==> src/rtl/serial_addsub_pkg.sv <==
// Shared definitions for the bit-serial adder/subtractor: mode encodings,
// FSM state type and the bit-counter width helper.
package addsub_pkg;

    localparam logic MODE_ADD = 1'b0;
    localparam logic MODE_SUB = 1'b1;

    typedef enum logic [1:0] {
        IDLE = 2'd0,
        RUN  = 2'd1,
        DONE = 2'd2
    } state_t;

    // Never returns less than 1, so WIDTH=2 still gets a one-bit counter.
    function automatic int clog2(input int value);
        int w;
        w = 1;
        while ((1 << w) < value) begin
            w = w + 1;
        end
        return w;
    endfunction

endpackage

==> src/rtl/serial_addsub_cell.sv <==
// Combinational 1-bit full adder used as the single arithmetic cell of
// the serial adder/subtractor.
module full_add_cell (
    input  logic a,
    input  logic b,
    input  logic cin,
    output logic s,
    output logic cout
);

    assign s    = a ^ b ^ cin;
    assign cout = (a & b) | (cin & (a ^ b));

endmodule

==> src/rtl/serial_addsub.sv <==
// Bit-serial adder/subtractor: resolves one result bit per clock through a
// single full-adder cell, with carry/no-borrow and signed-overflow flags.
module serial_addsub
    import addsub_pkg::*;
#(
    parameter int WIDTH = 8
) (
    input  logic             clk,
    input  logic             rst,
    input  logic             start,
    input  logic             mode,
    input  logic [WIDTH-1:0] a,
    input  logic [WIDTH-1:0] b,
    output logic             ready,
    output logic             busy,
    output logic             done,
    output logic [WIDTH-1:0] sum,
    output logic             carry,
    output logic             overflow
);

    localparam int            CW   = clog2(WIDTH);
    localparam logic [CW-1:0] LAST = CW'(WIDTH - 1);

    state_t           state;
    state_t           next_state;
    logic [WIDTH-1:0] op_a;
    logic [WIDTH-1:0] op_b;
    logic [WIDTH-1:0] res_sr;
    logic [WIDTH-1:0] res_next;
    logic             carry_reg;
    logic [CW-1:0]    count;
    logic             accept;
    logic             last_bit;
    logic             cell_s;
    logic             cell_cout;

    full_add_cell u_cell (
        .a    (op_a[0]),
        .b    (op_b[0]),
        .cin  (carry_reg),
        .s    (cell_s),
        .cout (cell_cout)
    );

    assign accept   = start && ((state == IDLE) || (state == DONE));
    assign last_bit = (state == RUN) && (count == LAST);
    assign res_next = {cell_s, res_sr[WIDTH-1:1]};

    always_ff @(posedge clk) begin
        if (rst) begin
            state <= IDLE;
        end else begin
            state <= next_state;
        end
    end

    always_comb begin
        next_state = state;
        ready      = 1'b0;
        busy       = 1'b0;
        done       = 1'b0;
        case (state)
            IDLE: begin
                ready = 1'b1;
                if (start) begin
                    next_state = RUN;
                end
            end
            RUN: begin
                busy = 1'b1;
                if (count == LAST) begin
                    next_state = DONE;
                end
            end
            DONE: begin
                ready = 1'b1;
                done  = 1'b1;
                next_state = start ? RUN : IDLE;
            end
            default: begin
                next_state = IDLE;
            end
        endcase
    end

    // Subtraction is a + ~b + 1: the inverted operand and the preset carry
    // are set up once at accept, so the cell itself never knows the mode.
    always_ff @(posedge clk) begin
        if (rst) begin
            op_a      <= '0;
            op_b      <= '0;
            res_sr    <= '0;
            carry_reg <= 1'b0;
            count     <= '0;
            sum       <= '0;
            carry     <= 1'b0;
            overflow  <= 1'b0;
        end else if (accept) begin
            op_a      <= a;
            op_b      <= (mode == MODE_SUB) ? ~b : b;
            carry_reg <= mode;
            count     <= '0;
        end else if (state == RUN) begin
            op_a      <= op_a >> 1;
            op_b      <= op_b >> 1;
            res_sr    <= res_next;
            carry_reg <= cell_cout;
            count     <= count + CW'(1);
            if (last_bit) begin
                sum      <= res_next;
                carry    <= cell_cout;
                overflow <= carry_reg ^ cell_cout;
            end
        end
    end

endmodule

==> config.mk <==
export PLATFORM = ihp-sg13g2
export DESIGN_NAME = serial_addsub
export DESIGN_NICKNAME = d
export VERILOG_FILES = /design/src/rtl/serial_addsub_pkg.sv /design/src/rtl/serial_addsub_cell.sv /design/src/rtl/serial_addsub.sv
export SDC_FILE = /design/constraint.sdc
export NUM_CORES = 1
export LEC_CHECK = 0
export BUFFER_PORTS_ARGS = -buffer_cell sg13g2_buf_4
export CAP_MARGIN = 20
export CORE_MARGIN = 25
export CORE_UTILIZATION = 60
export CTS_CLUSTER_DIAMETER = 60
export DETAILED_ROUTE_END_ITERATION = 6
export GPL_ROUTABILITY_DRIVEN = 0
export PLACE_DENSITY = 0.86
export SYNTH_ARGS = -nofsm -noshare
export SYNTH_HDL_FRONTEND = slang
export SYNTH_SLANG_ARGS = --single-unit
==> constraint.sdc <==
create_clock -name clk -period 1.39 [get_ports clk]
set_clock_uncertainty 0.05 [all_clocks]
set_input_delay 0.139 -clock clk [delete_from_list [all_inputs] [get_ports clk]]
set_output_delay 0.139 -clock clk [all_outputs]
set_load 0.03 [all_outputs]
== Yosys cells after proc, flatten, opt, wreduce, memory -nomap -nowiden ==
Cells that the tools add are included.

* Add/sub/neg operators: 1
* Equality and inequality tests: 5
* Muxes and demuxes: 14
* Bitwise operators: 8
* Reduce and logical (&&, ||, !) cells: 10

{| class="wikitable"
|+ Operator list
! kind !! number
|-
| two-way mux 8 bit || 5
|-
| NOT 8 bit || 1
|-
| two-way mux 1 bit || 6
|-
| one-hot mux 2 bit (3 select lines) || 1
|-
| two-way mux 2 bit || 2
|-
| != test 2 bit (second input constant) || 2
|-
| AND reduction 2 bit || 2
|-
| OR reduction 2 bit || 2
|-
| adder 3 x 1 -> 3 bit (second input constant) || 1
|-
| == test 3 bit (second input constant) || 1
|-
| AND reduction 3 bit || 1
|-
| bitwise XOR 1 bit || 3
|-
| AND 1 bit || 2
|-
| == test 2 x 1 -> 1 bit (second input constant) || 1
|-
| == test 2 bit (second input constant) || 1
|-
| logical AND 1 bit || 2
|-
| zero test 2 bit || 1
|-
| nonzero test 2 bit || 1
|-
| logical OR 1 bit || 1
|-
| NOT 1 bit || 1
|-
| bitwise OR 1 bit || 1
|}

* Register bits after elaboration: 40
* Bits of input ports: 20
* Output and inout port bits: 13
* Logic and storage cells: 47

== Longest topological paths before layout ==
Gate-level depths: netlist of the first run.

* Depth after elaboration: 5
* Depth in mapped cells: 6
* Mapped depth without buffers: 5

== Modules after synthesis ==
A second synthesis of the first run with hierarchy kept.

* Cell total of the unflattened synthesis: 205
* Area total of the unflattened synthesis: 3,615.8 um2

{| class="wikitable"
|+ By module, submodules not included
! module !! times used !! cells an instance !! area each (um2) !! seq. area each (um2)
|-
| serial_addsub || 1 || 200 || 3,563.2 || 1,910.6
|-
| full_add_cell || 1 || 5 || 52.6 || 0.0
|}

== Least setup slack after synthesis of the first run ==
Ideal clock, no wire load.

* Kind: flip-flop to flip-flop
* Start: register state[0]
* End: register op_a[5]
* Arrival: 0.706 ns
* Data required time: 1.211 ns
* Setup slack: 0.505 ns
* Stages on the path, launching flop included: 7
* Path buffers: 2
* Clock period less this slack: 0.885 ns
* Cells stage by stage: dfrbpq_1 nand2b_1 buf_8 inv_4 buf_2 nor3_1 nor3_1

* Longest elaborated chain between the ends: 4
* Elaborated cells on any way between the ends: 7

{| class="wikitable"
|+ RTL lines
! what !! RTL line !! text
|-
| start: declaration || serial_addsub.sv:25 || <nowiki>state_t state;</nowiki>
|-
| start signal: assignment || serial_addsub.sv:54 || <nowiki>state <= next_state;</nowiki>
|-
| == test 2 bit or zero test 2 bit (tied branches) || serial_addsub.sv:46 || <nowiki>assign accept = start && ((state == IDLE) || (state == DONE));</nowiki>
|-
| logical OR 1 bit || serial_addsub.sv:46 ||
|-
| logical AND 1 bit || serial_addsub.sv:46 ||
|-
| two-way mux 8 bit or nonzero test 2 bit (tied branches) || -- ||
|-
| end signal: assignment || serial_addsub.sv:105 || <nowiki>op_a <= op_a >> 1;</nowiki>
|-
| end: declaration || serial_addsub.sv:27 || <nowiki>logic [WIDTH-1:0] op_a;</nowiki>
|}

Parallel ways exist; a longest one is shown, timed or not.
A chain may end at the register's enable or synchronous reset.

== Final worst setup path of the first run ==
* Start: register state[0]
* End: register sum[2]

* Longest elaborated chain between the ends: 5
* Elaborated cells on any way between the ends: 8

{| class="wikitable"
|+ RTL lines
! what !! RTL line !! text
|-
| == test 2 bit or zero test 2 bit (tied branches) || serial_addsub.sv:46 ||
|-
| logical OR 1 bit || serial_addsub.sv:46 ||
|-
| logical AND 1 bit || serial_addsub.sv:46 ||
|-
| NOT 1 bit (no line) || -- ||
|-
| AND reduction 3 bit (no line) (*) || -- ||
|-
| end signal: assignment || serial_addsub.sv:111 || <nowiki>sum <= res_next;</nowiki>
|-
| end: declaration || serial_addsub.sv:17 || <nowiki>output logic [WIDTH-1:0] sum,</nowiki>
|}

Mark *: on every way between the ends. The rest lies on a longest branch, timed or not.

==> results of run 1 <==
[layer usage]
layer	share of wire, %	routed length (um)
Metal5	0	0
Metal4	3.4	202
Metal3	41	2435
Metal2	55	3239
[report_power, final]
group          internal (mW)  switching, mW
Combinational         0.0862          0.108
Sequential              1.58         0.0250
Clock                  0.239          0.237
[cells by family (layout without fill, tap and decap cells)]
logic type      count (synthesis)  in the layout  share of synthesized area (%)
simple gates                   82             82                          19.14
xor+xnor                       13             13                          5.483
compound gates                 48             48                          14.33
flops                          39             39                          55.51
buf+inv                        17             63                          5.325
other cells                     1             39                         0.2109
[through the flow]
stage	hold WS (ns)	area (um2)
after floorplan	0.2125	3718
final	0.03693	4289
after global placement	0.2329	4153
after detailed placement	0.2372	4153
after global routing	0.01671	4289
after CTS	0.02841	4289
[how the worst min path moves through the flow]
stage | start | end | slack [ns] | cells past startpoint
5_1_grt | rst | op_a[1] | 0.02 | 2
3_5_place_dp | carry | carry | 0.24 | 2
6_report | rst | op_a[7] | 0.04 | 2
4_1_cts | rst | op_a[7] | 0.03 | 2
3_3_place_gp | carry | carry | 0.23 | 2
2_1_floorplan | a[1] | op_a[1] | 0.21 | 2
[final cells by class]
| type | instances | area [um2] |
|---|---|---|
| timing repair buffer | 49 | 591.5 |
| multi-input combinational | 143 | 1341 |
| sequential | 39 | 1911 |
| tie | 39 | 283.0 |
| clock buffer | 9 | 130.6 |
| inverter | 4 | 27.22 |
| clock inverter | 1 | 5.443 |
| fill | 233 | 1089 |
[layout by cell type, fill, tap and decap left out, drive strengths merged]
cell,count
a21oi,24
a221oi,7
o21ai,7
a21o,1
or2,1
xor2,9
nand3,2
nand3b,1
nor2b,3
a22oi,9
and2,6
nor3,11
nand2,41
nand2b,3
nor2,14
buf,58
inv,5
tiehi,39
xnor2,4
dfrbpq,39
==> qor.csv, run 1 <==
metric,value,unit
outcome,"complete, no violations",
ys_seq_elements,39,
grt_setup_unrepaired,false,
rrSetupSlack,0.24,ns
grt_start_max_net_pins,9,
synth_cell_types,26,
antenna_left,0,
reg2reg_from,state[0],
grt_use_metal3,8.048,%
place_ws,0.2665,ns
drv_fanout,0,
clk_path_buf_depth,2,
period_minus_slack,1.147,ns
seq_area_frac_synth,55.51,%
grt_pass1_vias,1568,
fin_crit_sh,82.51,%
num_rows,19,
drc,0,
die_x,125.7,um
critical_path_class,reg2reg,
cts-resized-gates,0,
cts_root_buf,buf_4,
insertion_delay,0.22,ns
placedCellCount,274,
crit_path_frequent_cell,buf_1,
slew_headroom,91.74,%
num_tap_cells,0,
ios,33,
wl,5878,um
antenna_found_initial,0,
areaGrowthSynthToFinish,24.62,%
yosysWarnings,1,
htreeDepth,3,
postSynthAreaPerCell,17.21,um2
cp_top_family,simple AND/OR/NAND/NOR gates,
io_buffer_count,32,
clkTransAtPathRegs,0.04,ns
reg_top3,"op_a (8), op_b (8), sum (8)",
p_leak,91.49,nW
hold_path.class,in2reg,
final_cells,284,
layout_setup_ws,0.2431,ns
startpoint,state[0],
track_usage,5.575,%
critPathArrivalTime,1.19,ns
die_area,15810,um2
setup_viol,0,
slew_viol_final,0,
routedWlPerCell,20.70,um
startpoint_type,register,
syn_area,3442,um2
hpwl,4718,um
cp.required,1.44,ns
reg2regPathDepth,6,
cap_violations,0,
final_core_util,79.76,%
crit_path_end_kind,register,
r2r_end,sum[2],
vias,1523,
finalPower,2.271,mW
power_density,529.4,nW/um2
metal4_usage,0.4120,%
yosys-top-cells-area,"dfrbpq_1 56%, nand2_1 8.6%, a21oi_1 6.3%, xor2_1 3.8%, a221oi_1 3.0%",
synth_top_area_share,55.51,%
chipHeight,125.7,um
drive_gt1_share,16.55,%
finalHoldViolCount,0,
max_freq,871.9,MHz
yosysTopAreaCell,dfrbpq_1,
final_nets,305,
path_max_fanout,8,
postCtsSetupRepairBufs,0,
crit_slowest_cell,dfrbpq_1,
first_iter_violations,106,
worst-path-stages,6,
worst_pin_slew,0.2070,ns
clkSinkCount,39,
peakVddDrop,9301,uV
yosysMostFrequentCell,nand2_1,
critical-path-max-stage-delay,0.23,ns
syn-instance-count,200,
start_util,64.00,%
path_buf_inv,2,
grt-ovfl-total,0,
cts_tree,built,
n_antenna_cell,0,
grt.busiest_layer,Metal2,
ctsHoldBuffers,0,
detail_route.vias_per_cell,5.363,
grt_pass1_wl,9662,um
cts_buffers,9,
core-area,5378,um2
path_cells,nand2b_1 > buf_1 > nor2_2 > buf_1 > nand2_1 > a21oi_1,
tns,0,ns
first_pass_iters,4,
crit_end,sum[2],
synth_commonest_cells,"41 x nand2_1, 39 x dfrbpq_1, 24 x a21oi_1",
grt_util_metal2,14.69,%
ys.flop_type,dfrbpq_1,
(Power assumes the default switching activity.)
==> run 2: changes to the inputs <==
CORE_UTILIZATION = 50   (was 60)
PLACE_DENSITY = 0.77   (was 0.86)
clock period = 1 ns   (was 1.39 ns; I/O delays follow)
==> run 2 against run 1 <==
Highest routed layer unchanged; largest power group unchanged; critical path type unchanged; power increased by 41%; first-iteration DRC count fell by 38%; largest cell class unchanged; sequential share of layout area is 2.3 points lower; clock-buffer cell count stayed put; sequential cell count is the same; clock power increased by 39%; critical endpoint is now sum[4].
==> qor.csv, run 2 (same netlist as run 1, synthesis figures left out) <==
metric,value,unit
die_x,133.0,um
cts_root_buf,buf_4,
areaGrowthSynthToFinish,31.68,%
p_leak,148.8,nW
hpwl,4623,um
finalPower,3.203,mW
grt_pass1_wl,9799,um
path_buf_inv,2,
track_usage,4.989,%
crit_path_frequent_cell,buf_8,
routedWlPerCell,20.03,um
detail_route.vias_per_cell,5.097,
grt-ovfl-total,0,
critical_path_class,reg2reg,
clk_path_buf_depth,2,
slew_headroom,93.37,%
vias,1519,
p_int,2.683,mW
critPathArrivalTime,0.99,ns
start_util,52.83,%
io_buffer_count,32,
crit_slowest_cell,dfrbpq_1,
hold-worst-slack,0.01672,ns
antenna_left,0,
max_freq,1057,MHz
power_frac_comb,9.9,%
cts_buffers,9,
outcome,"complete, no violations",
insertion_delay,0.22,ns
drc,0,
ios,33,
final_cell_mix,"43 x buf_4, 40 x nand2_1, 39 x tiehi, 36 x dfrbpq_1, 23 x a21oi_1",
setup_viol,0,
finalHoldViolCount,0,
cts_tree,built,
first_iter_violations,66,
n_antenna_cell,0,
crit_path_end_kind,register,
period_minus_slack,0.9461,ns
layout_commonest_cell,buf_4,
drv_fanout,0,
reg_top3,"op_a (8), op_b (8), sum (8)",
num_rows,21,
cap_violations,0,
swShare,16.23,%
clkSinkCount,39,
peakVddDrop,6347,uV
final_nets,319,
cp.required,1.05,ns
first_pass_iters,4,
startpoint_type,register,
slew_viol_final,0,
num_tap_cells,0,
drive_gt1_share,21.48,%
tns,0,ns
p_seq_share,69.5,%
die_area,17680,um2
core-area,6516,um2
htreeDepth,3,
path_max_fanout,8,
clkTransAtPathRegs,0.04,ns
cp_top_family,simple AND/OR/NAND/NOR gates,
grt_pass1_vias,1633,
path_cells,nand2b_2 > buf_8 > or2_1 > buf_8 > nand2_1 > a21oi_1,
hold_path.class,in2reg,
wl,5968,um
fin_crit_sh,94.61,%
worst_pin_slew,0.1663,ns
power_density,706.8,nW/um2
power_switching,0.5200,mW
grt_start_max_net_pins,9,
antenna_found_initial,0,
critical-path-max-stage-delay,0.18,ns
chipHeight,133.0,um
clkPwrFrac,20.6,%
==> run 2: power by group through the flow <==
stage / registers (mW) / clock network (mW) / logic (mW)
after CTS: 2.22 / 0.683 / 0.290
after detailed placement: 2.24 / 0 / 0.281
after global routing: 2.23 / 0.747 / 0.355
after global placement: 2.24 / 0 / 0.276
final: 2.23 / 0.660 / 0.318
after floorplan: 2.23 / 0 / 0.192
==> run 2: layer usage <==
metal | track usage [%] | vias to the layer above | routed length (um)
Metal3 | 7.265 | 2 | 2544
Metal4 | 0 | 0 | 4
Metal2 | 13.42 | 650 | 3419
Metal5 | 0 | - | 0
Metal1 | - | 867 | -
==> run 2: what timing repair did <==
| item | 4_1_cts | 5_1_grt |
|---|---|---|
| hold buffers | 1 | 1 |
| endpoints found under the setup margin | 1 | 24 |
| resized for setup | 4 | 16 |
| pin swaps | 0 | 4 |
| setup buffers | 1 | 4 |
| hold endpoints to repair | 2 | 1 |
==> run 2: area by class of cell <==
| class | count | area, um2 |
|---|---|---|
| fillers | 320 | 1983 |
| flip-flops and latches | 39 | 1916 |
| multi-input cells | 143 | 1355 |
| tie cells | 39 | 283.0 |
| repair buffers | 63 | 814.7 |
| clock inverters | 1 | 5.443 |
| inverters | 4 | 27.22 |
| clock buffers | 9 | 130.6 |
==> run 2: worst register-to-register path, stage by stage, from the launching register on <==
cell,delay (ns)
dfrbpq_1,0.18
nand2b_2,0.14
buf_8,0.10
or2_1,0.16
buf_8,0.11
nand2_1,0.04
a21oi_1,0.05
==> run 2: path summary, 6_finish.rpt <==
path         slack (ns)      end  cells after the start      from
max                0.05   sum[4]                      6  state[1]
min                0.02  op_a[1]                      3      a[1]
max reg2reg        0.05   sum[4]                      6  state[1]
min reg2reg        0.25    carry                      2     carry
==> run 2: per-stage QoR <==
step	worst slack (ns)	instance area, um2	std cells	util [%]
3_3_place_gp	0.05477	4220	281	64.77
6_report	0.05387	4532	298	69.56
4_1_cts	0.01022	4391	293	67.39
2_1_floorplan	0.1147	3718	238	-
5_1_grt	-0.01494	4532	298	69.56
3_5_place_dp	0.02053	4220	281	64.77
==> run 3: changes to the inputs <==
CORE_UTILIZATION = 60   (was 50)
PLACE_DENSITY = 0.93   (was 0.77)
clock period = 1.1 ns   (was 1 ns; I/O delays follow)
==> run 3 against run 2 <==
Die area shrank 11%; clock power shrank 10%; global-route usage grew 0.64 points; first-iteration DRC count grew 4.5%; design area shrank 3.8%; non-clock buffer count shrank 9; combinational power shrank 18%; register-to-register slack gained 0.04 ns; sequential cell count is the same; sequential power shrank 9.4%; critical path depth is the same; critical path type unchanged.
==> qor.csv, run 3 (same netlist as run 1, synthesis figures left out) <==
metric,value,unit
path_max_fanout,8,
num_rows,19,
io_buffer_count,32,
n_antenna_cell,0,
cts_buffers,9,
rrSetupSlack,0.09,ns
insertion_delay,0.21,ns
grt-ovfl-total,0,
clkSinkCount,39,
peakVddDrop,8025,uV
antenna_found_initial,0,
die_x,125.7,um
wl,6167,um
finalPower,2.872,mW
critPathArrivalTime,1.02,ns
clkTransAtPathRegs,0.04,ns
grt_pass1_vias,1608,
outcome,"complete, no violations",
hpwl,4883,um
drv_fanout,0,
vias,1573,
startpoint_type,register,
num_tap_cells,0,
first_pass_iters,4,
routedWlPerCell,21.34,um
r2r_end,count[1],
whs_path_depth,3,
areaGrowthSynthToFinish,26.67,%
slew_headroom,93.04,%
place_ws,0.06061,ns
crit_path_end_kind,register,
reg2reg_from,state[1],
power_density,658.8,nW/um2
clk_path_buf_depth,2,
cp.required,1.11,ns
fin_crit_sh,91.69,%
grt_pass1_wl,9806,um
layout_setup_ws,0.09138,ns
core-area,5378,um2
tns,0,ns
hold_path.class,in2reg,
reg_top3,"op_a (8), op_b (8), sum (8)",
htreeDepth,3,
hold-worst-slack,0.03013,ns
finalHoldViolCount,0,
cts_tree,built,
final_cell_mix,"41 x nand2_1, 41 x buf_4, 39 x dfrbpq_1, 39 x tiehi, 24 x a21oi_1",
max_freq,991.5,MHz
die_area,15810,um2
setup_viol,0,
final_nets,310,
period_minus_slack,1.009,ns
first_iter_violations,69,
start_util,64.00,%
crit_end,count[1],
cts_root_buf,buf_4,
antenna_left,0,
reg2regPathDepth,6,
critical_path_class,reg2reg,
drc,0,
track_usage,5.626,%
detail_route.vias_per_cell,5.443,
startpoint,state[1],
cap_violations,0,
slew_viol_final,0,
drive_gt1_share,17.65,%
worst_pin_slew,0.1745,ns
ios,33,
chipHeight,125.7,um
p_leak,89.62,nW
grt_start_max_net_pins,9,
grt_setup_unrepaired,false,
[run 3: changes by cell type in the layout (fill, tap and decap cells not counted), sizes merged]
cell / before / now
dlygate4sd3: 2 / 1
buf: 70 / 62
[run 3: how the worst min path moves through the flow]
| stage | endpoint | start |
|---|---|---|
| finish | op_a[3] | a[3] |
| CTS | state[0] | rst |
| global route | op_a[3] | a[3] |
| detailed placement | state[0] | rst |
| global placement | state[0] | rst |
| floorplan | op_a[1] | a[1] |
[run 3: area by class of cell]
| class | count | area [um2] |
|---|---|---|
| flip-flops and latches | 39 | 1911 |
| inverters | 4 | 27.22 |
| fillers | 227 | 1018 |
| clock buffers | 9 | 130.6 |
| tie cells | 39 | 283.0 |
| clock inverters | 1 | 5.443 |
| multi-input cells | 143 | 1346 |
| repair buffers | 54 | 656.8 |
[run 3: stage by stage]
step / utilization [%] / std cells / cell area, um2
5_1_grt: 81.07 / 289 / 4360
3_5_place_dp: 78.07 / 278 / 4199
6_report: 81.07 / 289 / 4360
2_1_floorplan: - / 238 / 3718
3_3_place_gp: 78.07 / 278 / 4199
4_1_cts: 80.60 / 288 / 4335
[run 3: report_power, final]
group          internal (mW)  switching, mW
clock                  0.302          0.289
combinational          0.119          0.141
sequential              1.99         0.0295
[run 3: what timing repair did]
action,4_1_cts,5_1_grt
setup buffers,0,0
endpoints found under the hold margin,0,2
setup endpoints to repair,0,10
resized for setup,0,3
hold buffers,0,1
[run 3: metal layers]
| layer | GRT usage (%) | wire (um) | vias to the layer above | part of all wire, % |
|---|---|---|---|---|
| Metal1 | - | - | 854 | - |
| Metal2 | 14.86 | 3310 | 681 | 54 |
| Metal3 | 8.341 | 2601 | 38 | 42 |
| Metal4 | 0.08829 | 255 | 0 | 4.1 |
| Metal5 | 0 | 0 | - | 0 |
[run 3: worst max-delay path, stage by stage (launching register included)]
cell and delay, ns:
dfrbpq_1 0.19, nand2b_2 0.16, inv_4 0.06, buf_8 0.09, nand2_1 0.06, xor2_1 0.12, nor3_1 0.13
